[config.mk]
export PLATFORM = ihp-sg13g2
export DESIGN_NAME = seq_output_unit
export DESIGN_NICKNAME = d
export VERILOG_FILES = /design/src/rtl/output_pkg.sv /design/src/rtl/bcd_seg_decoder.sv /design/src/rtl/seq_output_unit.sv
export SDC_FILE = /design/constraint.sdc
export NUM_CORES = 1
export LEC_CHECK = 0
export BUFFER_PORTS_ARGS = -buffer_cell sg13g2_buf_2
export CORE_AREA = 18 18 189 192
export CTS_BUF_LIST = sg13g2_buf_8
export DETAILED_ROUTE_END_ITERATION = 10
export DIE_AREA = 0 0 207 210
export PLACE_DENSITY = 0.85
export SLEW_MARGIN = 20
export SYNTH_ARGS = -nofsm -noshare
export SYNTH_HDL_FRONTEND = slang
export SYNTH_SLANG_ARGS = --single-unit
[constraint.sdc]
create_clock -name clk -period 4.3 [get_ports clk]
set_clock_uncertainty 0.1 [all_clocks]
set_input_delay 1.29 -clock clk [delete_from_list [all_inputs] [get_ports clk]]
set_output_delay 1.29 -clock clk [all_outputs]
set_load 0.02 [all_outputs]
[src/rtl/output_pkg.sv]
// Shared types and constants for the sequential display output path.
// Provides the converter FSM state type, active-low seven-segment codes
// (bit order gfedcba) and the helper that sizes the BCD accumulator.
package output_pkg;

  typedef enum logic [1:0] {
    IDLE = 2'd0,
    CONV = 2'd1,
    DONE = 2'd2
  } state_e;

  localparam logic [6:0] SEG_BLANK = 7'h7F;
  localparam logic [6:0] SEG_MINUS = 7'h3F;

  localparam logic [6:0] SEG_DIGIT [10] = '{
    7'h40, 7'h79, 7'h24, 7'h30, 7'h19,
    7'h12, 7'h02, 7'h78, 7'h00, 7'h10
  };

  // Number of decimal digits needed to hold any width-bit unsigned value.
  function automatic int unsigned int_digits(input int unsigned width);
    return (width * 3) / 10 + 1;
  endfunction

endpackage

[src/rtl/bcd_seg_decoder.sv]
// One-digit seven-segment decoder, active-low, bit order gfedcba.
// Ports:
//   code_i  - BCD digit; codes above 9 display blank
//   blank_i - force blank
//   minus_i - force minus sign (highest priority)
//   seg_o   - segment drive, combinational
module bcd_seg_decoder
  import output_pkg::*;
(
  input  logic [3:0] code_i,
  input  logic       blank_i,
  input  logic       minus_i,
  output logic [6:0] seg_o
);

  always_comb begin
    seg_o = SEG_BLANK;
    if (minus_i) begin
      seg_o = SEG_MINUS;
    end else if (!blank_i && (code_i <= 4'd9)) begin
      seg_o = SEG_DIGIT[code_i];
    end
  end

endmodule

[src/rtl/seq_output_unit.sv]
// Sequential binary-to-BCD display driver. An iterative double-dabble engine
// converts one operand per WIDTH+1 cycles; the latched result is shown with
// leading-zero suppression, sign and overflow indication, or a raw BCD bus is
// shown instead.
// Ports:
//   clk, reset       - clock, synchronous active-high reset
//   start, value     - conversion request and operand (sampled in IDLE only)
//   toggle, bcd_i    - 1 selects raw BCD display of bcd_i
//   busy, done       - conversion running / one-cycle result-latched pulse
//   overflow         - latched result does not fit the display
//   hex              - registered active-low segments, digit k at [7k+6:7k]
module seq_output_unit
  import output_pkg::*;
#(
  parameter int unsigned WIDTH       = 32,
  parameter int unsigned DIGITS      = 6,
  parameter int unsigned SIGNED      = 1,
  parameter int unsigned BLANK_ZEROS = 1
) (
  input  logic                  clk,
  input  logic                  reset,
  input  logic                  start,
  input  logic [WIDTH-1:0]      value,
  input  logic                  toggle,
  input  logic [4*DIGITS-1:0]   bcd_i,
  output logic                  busy,
  output logic                  done,
  output logic                  overflow,
  output logic [7*DIGITS-1:0]   hex
);

  localparam int unsigned INT_DIGITS = int_digits(WIDTH);
  localparam int unsigned PAD_DIGITS = (INT_DIGITS > DIGITS) ? INT_DIGITS : DIGITS;
  localparam int unsigned ACC_W      = 4 * INT_DIGITS;
  localparam int unsigned PAD_W      = 4 * PAD_DIGITS;
  localparam int unsigned CNT_W      = $clog2(WIDTH);
  localparam int unsigned IDX_W      = 4;

  state_e                state_q, state_d;
  logic [WIDTH-1:0]      sh_q, sh_d;
  logic [ACC_W-1:0]      acc_q, acc_d;
  logic [CNT_W-1:0]      cnt_q, cnt_d;
  logic                  neg_q, neg_d;
  logic [4*DIGITS-1:0]   res_q, res_d;
  logic                  res_neg_q, res_neg_d;
  logic                  ovf_q, ovf_d;
  logic                  valid_q, valid_d;
  logic                  busy_q, busy_d;
  logic                  done_q, done_d;
  logic [7*DIGITS-1:0]   hex_q;

  logic [ACC_W-1:0]      acc_adj;
  logic [PAD_W-1:0]      acc_pad;
  logic                  ovf_c;
  logic                  is_neg;
  logic [WIDTH-1:0]      mag;
  logic [IDX_W-1:0]      msd;
  logic [3:0]            dig_code  [DIGITS];
  logic [DIGITS-1:0]     dig_blank;
  logic [DIGITS-1:0]     dig_minus;
  logic [7*DIGITS-1:0]   seg_c;

  assign busy     = busy_q;
  assign done     = done_q;
  assign overflow = ovf_q;
  assign hex      = hex_q;

  // Magnitude of the operand; the most negative value wraps onto itself,
  // which is the correct unsigned magnitude.
  assign is_neg = (SIGNED != 0) && value[WIDTH-1];
  assign mag    = is_neg ? (~value + WIDTH'(1)) : value;

  // Add-3 correction on every accumulator digit of 5 or more.
  always_comb begin
    acc_adj = acc_q;
    for (int i = 0; i < int'(INT_DIGITS); i++) begin
      if (acc_q[4*i +: 4] >= 4'd5) acc_adj[4*i +: 4] = acc_q[4*i +: 4] + 4'd3;
    end
  end

  // Overflow: digits beyond the display, or no room left for the sign.
  always_comb begin
    acc_pad = PAD_W'(acc_q);
    ovf_c   = 1'b0;
    for (int i = int'(DIGITS); i < int'(PAD_DIGITS); i++) begin
      if (acc_pad[4*i +: 4] != 4'd0) ovf_c = 1'b1;
    end
    if (neg_q && (acc_pad[4*(DIGITS-1) +: 4] != 4'd0)) ovf_c = 1'b1;
  end

  // Converter FSM next-state and datapath.
  always_comb begin
    state_d   = state_q;
    sh_d      = sh_q;
    acc_d     = acc_q;
    cnt_d     = cnt_q;
    neg_d     = neg_q;
    res_d     = res_q;
    res_neg_d = res_neg_q;
    ovf_d     = ovf_q;
    valid_d   = valid_q;
    done_d    = 1'b0;
    unique case (state_q)
      IDLE: begin
        if (start) begin
          sh_d    = mag;
          neg_d   = is_neg;
          acc_d   = '0;
          cnt_d   = '0;
          state_d = CONV;
        end
      end
      CONV: begin
        {acc_d, sh_d} = {acc_adj[ACC_W-2:0], sh_q, 1'b0};
        cnt_d         = cnt_q + CNT_W'(1);
        if (cnt_q == CNT_W'(WIDTH - 1)) state_d = DONE;
      end
      DONE: begin
        res_d     = acc_pad[4*DIGITS-1:0];
        res_neg_d = neg_q;
        ovf_d     = ovf_c;
        valid_d   = 1'b1;
        done_d    = 1'b1;
        state_d   = IDLE;
      end
      default: state_d = IDLE;
    endcase
    busy_d = (state_d == CONV);
  end

  // Per-digit display selection: raw, blank-before-first-result, overflow,
  // or suppressed converted digits with sign placement.
  always_comb begin
    msd = '0;
    for (int i = 0; i < int'(DIGITS); i++) begin
      if (res_q[4*i +: 4] != 4'd0) msd = IDX_W'(i);
    end
    for (int k = 0; k < int'(DIGITS); k++) begin
      dig_code[k]  = res_q[4*k +: 4];
      dig_blank[k] = 1'b0;
      dig_minus[k] = 1'b0;
      if (toggle) begin
        dig_code[k] = bcd_i[4*k +: 4];
      end else if (!valid_q) begin
        dig_blank[k] = 1'b1;
      end else if (ovf_q) begin
        dig_minus[k] = 1'b1;
      end else if (BLANK_ZEROS != 0) begin
        if (IDX_W'(k) > msd) begin
          if (res_neg_q && (IDX_W'(k) == msd + IDX_W'(1))) dig_minus[k] = 1'b1;
          else                                             dig_blank[k] = 1'b1;
        end
      end else if (res_neg_q && (k == int'(DIGITS) - 1)) begin
        dig_minus[k] = 1'b1;
      end
    end
  end

  for (genvar g = 0; g < int'(DIGITS); g++) begin : g_dec
    bcd_seg_decoder u_dec (
      .code_i  (dig_code[g]),
      .blank_i (dig_blank[g]),
      .minus_i (dig_minus[g]),
      .seg_o   (seg_c[7*g +: 7])
    );
  end

  // State and output registers.
  always_ff @(posedge clk) begin
    if (reset) begin
      state_q   <= IDLE;
      sh_q      <= '0;
      acc_q     <= '0;
      cnt_q     <= '0;
      neg_q     <= 1'b0;
      res_q     <= '0;
      res_neg_q <= 1'b0;
      ovf_q     <= 1'b0;
      valid_q   <= 1'b0;
      busy_q    <= 1'b0;
      done_q    <= 1'b0;
      hex_q     <= {DIGITS{SEG_BLANK}};
    end else begin
      state_q   <= state_d;
      sh_q      <= sh_d;
      acc_q     <= acc_d;
      cnt_q     <= cnt_d;
      neg_q     <= neg_d;
      res_q     <= res_d;
      res_neg_q <= res_neg_d;
      ovf_q     <= ovf_d;
      valid_q   <= valid_d;
      busy_q    <= busy_d;
      done_q    <= done_d;
      hex_q     <= seg_c;
    end
  end

endmodule

Word-level counts from Yosys, hierarchy flattened
Memory sizes are Yosys's and may differ from the RTL's.
Index checks and enable logic that the tools add are counted.

word-level totals
  memories kept = 6
  ROM bits = 672
  register bits = 151
  RAM bits = 0
  logic and storage cells = 241
  bits in latches = 0
  output and inout port bits = 45
  bits of input ports = 60

cells by class
  div/mod/pow operators = 0
  shifts and indexed selects = 0
  $mul = 0
  muxes and demuxes = 116
  reductions and logical operators = 38
  $add $sub $neg = 13
  magnitude comparators = 27
  equality and inequality tests = 10
  bitwise gates (word level) = 13

memory list
  name             depth  bits a word  rd ports  clocked after Yosys merged registers in  wr ports  RTL line               source
  (no name shown)  16     7            1         0                                        0         bcd_seg_decoder.sv:21  seg_o = SEG_DIGIT[code_i];
  (no name shown)  16     7            1         0                                        0         bcd_seg_decoder.sv:21
  (no name shown)  16     7            1         0                                        0         bcd_seg_decoder.sv:21
  (no name shown)  16     7            1         0                                        0         bcd_seg_decoder.sv:21
  (no name shown)  16     7            1         0                                        0         bcd_seg_decoder.sv:21
  (no name shown)  16     7            1         0                                        0         bcd_seg_decoder.sv:21

operators with widths
  cell                     number
  $mux W7                  24
  $pmux W40 S2             1
  $mux W4                  19
  $mux W32                 2
  $pmux W32 S2             1
  $mux W1                  62
  $ge A4 B3 Y1 const B     10
  $mux W40                 1
  $reduce_bool A4 Y1       10
  $add A4 B2 Y4 const B    9
  $add A32 B1 Y32 const B  1
  $not A32 Y32             1
  $ge A5 B5 Y1 const B     6
  $not A4 Y5               6
  $le A4 B4 Y1 const B     6
  $reduce_or A3 Y1         6
  $logic_and A1 B1 Y1      12
  $pmux W5 S2              1
  $eq A2 B4 Y1 const A     2
  $eq A3 B4 Y1 const A     2
  $gt A2 B4 Y1 const A     2
  $gt A3 B4 Y1 const A     2
  $logic_not A1 Y1         6
  $not A1 Y1               6
  16 further kinds         19

Depth between registers and ports, before layout
Gate-level depths: netlist (run 1).

  depth after elaboration = 18
  depth in mapped cells = 8
  gate-level depth less buffers = 5

Modules after synthesis
Synthesis (run 1) repeated with hierarchy kept, for this count alone.

second synthesis, totals
  cells, all modules = 1,087
  area total of the unflattened synthesis = 16,372.7 um2

modules (own cells, without submodules)
  module                                 seq. area each (um2)  area an instance (um2)  cells each  times used
  seq_output_unit                        7,348.3               14,101.0                872         1
  bcd_seg_decoder at g_dec[0].u_dec ...  0.0                   381.0                   36          5
  bcd_seg_decoder at g_dec[1].u_dec      0.0                   366.5                   35          1

Worst setup path after synthesis (run 1)
Ideal clock, no wire load.

  path kind = input-to-reg
  start = input port toggle
  end = register hex_q[13], in the netlist hex[13]
  required time = 4.084 ns
  data arrival time = 2.135 ns
  stages = 7
  path buffers = 2
  library setup time = 0.116 ns
  path slack = 1.949 ns
  cell sequence = buf_4 > mux2_1 > buf_1 > or2_1 > mux2_1 > a221oi_1 > or2_1

between the ends
  cells in the longest elaborated chain, start to end = 7
  elaborated cells on any way between the ends = 12
  those cells by class = order compare (1); mux (7); bitwise (1); reduce/logical (2); memory (1)

RTL lines
  what                                         RTL line                source
  start: declaration                           seq_output_unit.sv:24   input logic toggle,
  $mux W4                                      seq_output_unit.sv:142  if (toggle) begin
  $not A4 Y5 (not written as such)             bcd_seg_decoder.sv:21
  $mem_v2 Z16 W7                               --
  $mux W7 (not written as such) (2 in series)  bcd_seg_decoder.sv:21
  $mux W7                                      bcd_seg_decoder.sv:20   end else if (!blank_i && (code_i <= 4'd9)) begin
  $mux W7 (*)                                  bcd_seg_decoder.sv:18   if (minus_i) begin
  end signal: assignment                       seq_output_unit.sv:182  hex_q <= {DIGITS{SEG_BLANK}};
  end signal: assignment                       seq_output_unit.sv:195  hex_q <= seg_c;
  end: declaration                             seq_output_unit.sv:50   logic [7*DIGITS-1:0] hex_q;

Every way passes the cells marked *; elsewhere a longest branch is shown, timed or not. The select of a mux whose other input is x is not followed.
A chain may end at the register's enable or synchronous reset.

Worst setup path after layout (run 1)
  start = input port toggle
  end = register hex_q[16], in the netlist hex[16]

between the ends
  cells in the longest elaborated chain, start to end = 5
  elaborated cells on any way between the ends = 12
  those cells by class = order compare (1); mux (5); bitwise (2); reduce/logical (3); memory (1)

RTL lines
  what                                                                      RTL line
  $mux W4 / $mux W1 (equally long branches)                                 seq_output_unit.sv:142
  $not A4 Y5 (not written as such) (tied with other cells)                  bcd_seg_decoder.sv:21
  $mem_v2 Z16 W7 / $logic_and A1 B1 Y1 (equally long branches)              --
  $mux W7 (not written as such) / $not A1 Y1 (equally long branches)        --
  $mux W7 (not written as such) / $reduce_or A3 Y1 (equally long branches)  --

Several ways; a longest one is shown, not always the timed one. The select of a mux whose other input is x is not followed.

==> results of run 1 <==
## cells in the final DEF (no fill, tap or decap), types with 34 or more instances in the layout
| cell type | count |
|---|---|
| dfrbpq_1 | 150 |
| tiehi | 150 |
| nand2_1 | 129 |
| o21ai_1 | 123 |
| buf_2 | 104 |
| a21oi_1 | 85 |
| nor2_1 | 66 |
| buf_1 | 62 |
| buf_8 | 49 |
| a22oi_1 | 45 |
| or2_1 | 42 |
| inv_1 | 39 |
| nor3_1 | 34 |
## layout make-up
class,instances,area [um2],area share [%]
inverter,29,158,0.849
timing repair buffer,166,1390,7.49
sequential,150,7350,39.5
tie,150,1090,5.86
multi-input combinational,750,7390,39.8
clock buffer,49,1160,6.22
clock inverter,10,54.4,0.293
## sequential cells by signal (all words and copies together), names as in the netlist, 2 cells and up
name,cells
res_q,24
state_q,2
cnt_q,5
sh_q,32
hex,42
acc_pad,40
## logic make-up after synthesis
| group | after synthesis | share of synthesized area (%) |
|---|---|---|
| muxes | 29 | 3.32 |
| DFF | 150 | 46.4 |
| AOI/OAI and AO/OA | 266 | 16.1 |
| and+or+nand+nor | 413 | 23.4 |
| buffers and inverters | 146 | 6.81 |
| other | 1 | 0.0459 |
| xor gates and xnor gates | 42 | 3.85 |
## final timing paths
kind                                  from  slack [ns]  cells past startpoint  endpoint
worst max-delay path                toggle        1.74                      8   hex[16]
worst min-delay path               sh_q[0]        0.21                      2   sh_q[1]
worst max register to register  state_q[0]        2.66                      6  sh_q[24]
worst min register to register     sh_q[0]        0.21                      2   sh_q[1]
## per-layer routing
layer   routed length (um)  up-vias
Metal5                  46        -
Metal4                1380        5
Metal3               11600      227
Metal2               15400     3369
Metal1                   -     4069
## critical path, stage by stage
cell and delay (ns):
buf_2 0.09, buf_1 0.21, buf_1 0.24, mux2_1 0.29, o21ai_1 0.16, nand2_1 0.09, nor3_2 0.19, nand2b_1 0.08
## through the flow
step / hold slack, ns / power [mW] / cells / util (%)
CTS: 0.211 / 3.43 / 1304 / 64.1
detailed placement: 0.203 / 2.15 / 1245 / 60.0
floorplan: 0.171 / 2.08 / 1196 / -
global route: 0.228 / 3.52 / 1304 / 64.1
finish: 0.211 / 3.42 / 1304 / 64.1
global placement: 0.184 / 2.15 / 1245 / 60.0
## power groups by stage
stage / Combinational, mW / Clock, mW / Sequential [mW]
3_3_place_gp: 0.225 / 0 / 1.92
2_1_floorplan: 0.154 / 0 / 1.93
6_report: 0.236 / 1.27 / 1.91
5_1_grt: 0.261 / 1.35 / 1.91
3_5_place_dp: 0.231 / 0 / 1.92
4_1_cts: 0.232 / 1.29 / 1.91
==> results.cfg, run 1 <==
[critical_path]
endpoint_kind = register
cp_data_arrival_time_ns = 2.64
cp-start-kind = primary input
path_class = primary input to register
worst_ep_required_time_ns = 4.38
cp_max_fo = 8

[floorplan]
ios = 105
row_count = 45
initial_core_util_pct = 54.6
die_x_um = 207
tap_cells = 0
dieArea_mm2 = 0.0435
core_mm2 = 0.0290
die_h_um = 210

[finish]
drive_gt1_share_pct = 12.9
nets = 1356
num_antenna_cells = 0
fillCellCount = 1503
finalInstanceArea_mm2 = 0.0186
syn2layout_area_growth_pct = 17.5

[synthesis]
synth.most_common_cell = dfrbpq_1
syn-cell-area_mm2 = 0.0158
yosysTopAreaCellShare_pct = 46.4
syn_inst = 1047
avgSynthCellArea_um2 = 15.1
synth.distinct_cells = 35
yosys-top-cells-area = dfrbpq_1, o21ai_1, nand2_1
yosys_register_bits = 150
ys_seq_area_share_pct = 46.4
synth_ff_type = dfrbpq_1
yosysTopAreaCell = dfrbpq_1
synth_commonest_cells = dfrbpq_1, nand2_1, o21ai_1
yosys_warnings = 1

[sta]
final.setup.tns_ns = 0
layout_setup_ws_ns = 1.74
maxSlewHeadroom_pct = 76.9
grt_setup_unrepaired = no
drv_fanout = 1
layout_min_cycle_time_ns = 2.56
setup_viol = 0
fin_crit_sh_pct = 59.5
drv_slew = 0
max_freq_mhz = 391
tightestPinTransition_ns = 0.579
hold_viol_final = 0

[detailed_routing]
vias = 7670
ant_nets = 0
drtPass1Iterations = 5
vias_per_cell = 5.88
route.detailed.drc = 0
drt-total-wl_um = 28500
routedWlPerCell_um = 21.8
drt-initial-drc-count = 567

[global_routing]
antenna_found_initial = 0
grt_most_used_layer = Metal2
grt_util_metal2_pct = 22.4
grt_max_degree = 17
grt_pass1_wl_um = 45100
grt-ovfl-total = 0
use_metal3_pct = 12.5
first_global_vias = 7426
grt_use_metal4_pct = 0.509
grt_usage_pct = 8.60

[pwr]
p_per_area_mw_per_mm2 = 184
pwr-share-seq_pct = 55.9
p_switching_mw = 0.588
switching_share_pct = 17.2
leakage_nw = 745
internal_power_mw = 2.83
power_frac_comb_pct = 6.9
power_frac_clock_pct = 37.2
peakVddDrop_v = 0.00225

[placement]
dp_slack_ns = 1.44
io_buffers = 104
dp_hpwl_um = 21800
dpl-instance-area_mm2 = 0.0174
place.gp.congestion = 0.587

[clock_tree]
cts_sinks = 150
cts.repair.resized = 0
cts_buffers = 49
cts-htree-levels = 5
cts_root_buf = buf_8
cts_setup_buffers = 0
cts_buffer_depth = 3
clk_pin_slew_ns = 0.02
cts_hold_repair.buffers = 0
insertion_delay_ns = 0.31
cts_tree = built

[hold_path]
hp-class = register to register

[flow_run]
maxCapViolCount = 0

[run_status]
status = finished with violations
violations = fanout limit
(Power assumes the default switching activity.)
==> inputs of run 2 (changes only) <==
==> constraint.sdc (replaced) <==
create_clock -name clk -period 2.4 [get_ports clk]
set_clock_uncertainty 0.1 [all_clocks]
set_input_delay 0.72 -clock clk [delete_from_list [all_inputs] [get_ports clk]]
set_output_delay 0.72 -clock clk [all_outputs]
set_load 0.02 [all_outputs]
==> run 2 against run 1 <==
  * The flow still finishes with violations (fanout limit)
  * Count of clock-buffer cells in the layout unchanged
  * Combinational power up 79%
  * Non-clock buffer count up 11
  * First-iteration DRC count down 1.6%
  * Die area unchanged
  * Global-route usage about the same
  * Hold slack worse by 0.014 ns
  * Via count down 0.48%
  * Register-to-register slack worse by 1.8 ns
  * Critical path type unchanged
  * Sequential share of layout area down 0.18 points
==> results.cfg, run 2 (synthesized netlist as in run 1, its figures left out) <==
[pwr]
pwr-share-seq_pct = 55.8
p_per_area_mw_per_mm2 = 328
internal_power_mw = 5.07
switching_share_pct = 17.3
p_switching_mw = 1.06
peakVddDrop_v = 0.00417
power_frac_comb_pct = 6.9
leakage_nw = 741
power_frac_clock_pct = 37.3

[floorplan]
row_count = 45
dieArea_mm2 = 0.0435
die_x_um = 207
core_mm2 = 0.0290
ios = 105
initial_core_util_pct = 54.6
tap_cells = 0
die_h_um = 210

[sta]
grt_setup_unrepaired = no
setup_viol = 0
drv_slew = 0
maxSlewHeadroom_pct = 85.5
tightestPinTransition_ns = 0.365
final.setup.tns_ns = 0
fin_crit_sh_pct = 76.6
hold_viol_final = 0
max_freq_mhz = 544
layout_min_cycle_time_ns = 1.84
drv_fanout = 1

[global_routing]
grt-ovfl-total = 0
first_global_vias = 7402
grt_pass1_wl_um = 45100
antenna_found_initial = 0
grt_usage_pct = 8.61
grt_max_degree = 17

[critical_path]
cp_data_arrival_time_ns = 1.92
cp-start-kind = primary input
path_class = primary input to register
worst_ep_required_time_ns = 2.48
endpoint_kind = register
cp_max_fo = 8

[run_status]
violations = fanout limit
status = finished with violations

[finish]
fillCellCount = 1486
syn2layout_area_growth_pct = 18.0
largest_reg_flops = 42
nets = 1367
final_cell_mix = dfrbpq_1, tiehi, nand2_1
drive_gt1_share_pct = 12.9
num_antenna_cells = 0
utilization_pct = 64.4

[clock_tree]
cts_sinks = 150
cts_buffer_depth = 3
cts_setup_buffers = 0
cts_buffers = 49
clk_pin_slew_ns = 0.03
cts_tree = built
cts_hold_repair.buffers = 0
insertion_delay_ns = 0.30
cts_root_buf = buf_8
cts-htree-levels = 5
cts.repair.resized = 0

[flow_run]
maxCapViolCount = 0

[detailed_routing]
drtPass1Iterations = 4
vias = 7633
wl_metal2_um = 15400
route.detailed.drc = 0
routedWlPerCell_um = 21.4
drt-initial-drc-count = 558
wl_metal4_um = 1190
ant_nets = 0
metal3WireLength_um = 11600
vias_per_cell = 5.80
drt-total-wl_um = 28200

[placement]
place.gp.congestion = 0.531
io_buffers = 104
dp_hpwl_um = 21400

[hold_path]
hp-class = register to register
-- run 2: cell count changes in the layout (fill, tap and decap cells not counted) --
cell and delta:
buf_1 +10, buf_4 +1
-- run 2: layout make-up --
| type | instances | area, um2 | area share [%] |
|---|---|---|---|
| Multi-Input combinational cell | 750 | 7390 | 39.6 |
| Sequential cell | 150 | 7350 | 39.3 |
| Timing Repair Buffer | 177 | 1480 | 7.93 |
| Clock buffer | 49 | 1160 | 6.19 |
| Tie cell | 150 | 1090 | 5.83 |
| Inverter | 29 | 158 | 0.845 |
| Clock inverter | 10 | 54.4 | 0.291 |
-- run 2: worst paths after layout --
kind	from	end	slack, ns	cells after the start
hold reg to reg	sh_q[0]	sh_q[1]	0.20	2
hold / removal	sh_q[0]	sh_q[1]	0.20	2
setup reg to reg	state_q[0]	sh_q[18]	0.82	8
setup / recovery	toggle	hex[39]	0.56	8
-- run 2: power by group through the flow --
stage | Combinational, mW | Clock (mW) | Sequential [mW]
after CTS | 0.418 | 2.32 | 3.42
after detailed placement | 0.415 | 0 | 3.45
after floorplan | 0.277 | 0 | 3.46
after global placement | 0.406 | 0 | 3.44
after global routing | 0.470 | 2.44 | 3.42
final | 0.423 | 2.28 | 3.42
-- run 2: per-layer routing --
metal	up-vias	global-route usage, %	part of all wire, %
Metal3	203	12.7	41
Metal2	3334	22.5	54
Metal4	4	0.270	4.2
Metal1	4092	-	-
Metal5	-	0	0.021
-- run 2: critical path, stage by stage --
cell	delay [ns]
buf_2	0.12
buf_1	0.19
buf_1	0.15
nor3_1	0.10
a21oi_1	0.08
a221oi_1	0.28
and2_1	0.21
nand2_1	0.07
-- run 2: per-stage QoR --
stage / instances / hold slack (ns) / setup WS (ns) / area (um2) / power (mW)
finish: 1315 / 0.197 / 0.562 / 18700 / 6.13
global placement: 1256 / 0.183 / 0.307 / 17500 / 3.85
floorplan: 1196 / 0.171 / 0.619 / 16900 / 3.73
detailed placement: 1256 / 0.190 / 0.273 / 17500 / 3.86
global route: 1315 / 0.216 / 0.544 / 18700 / 6.33
CTS: 1315 / 0.201 / 0.606 / 18700 / 6.15
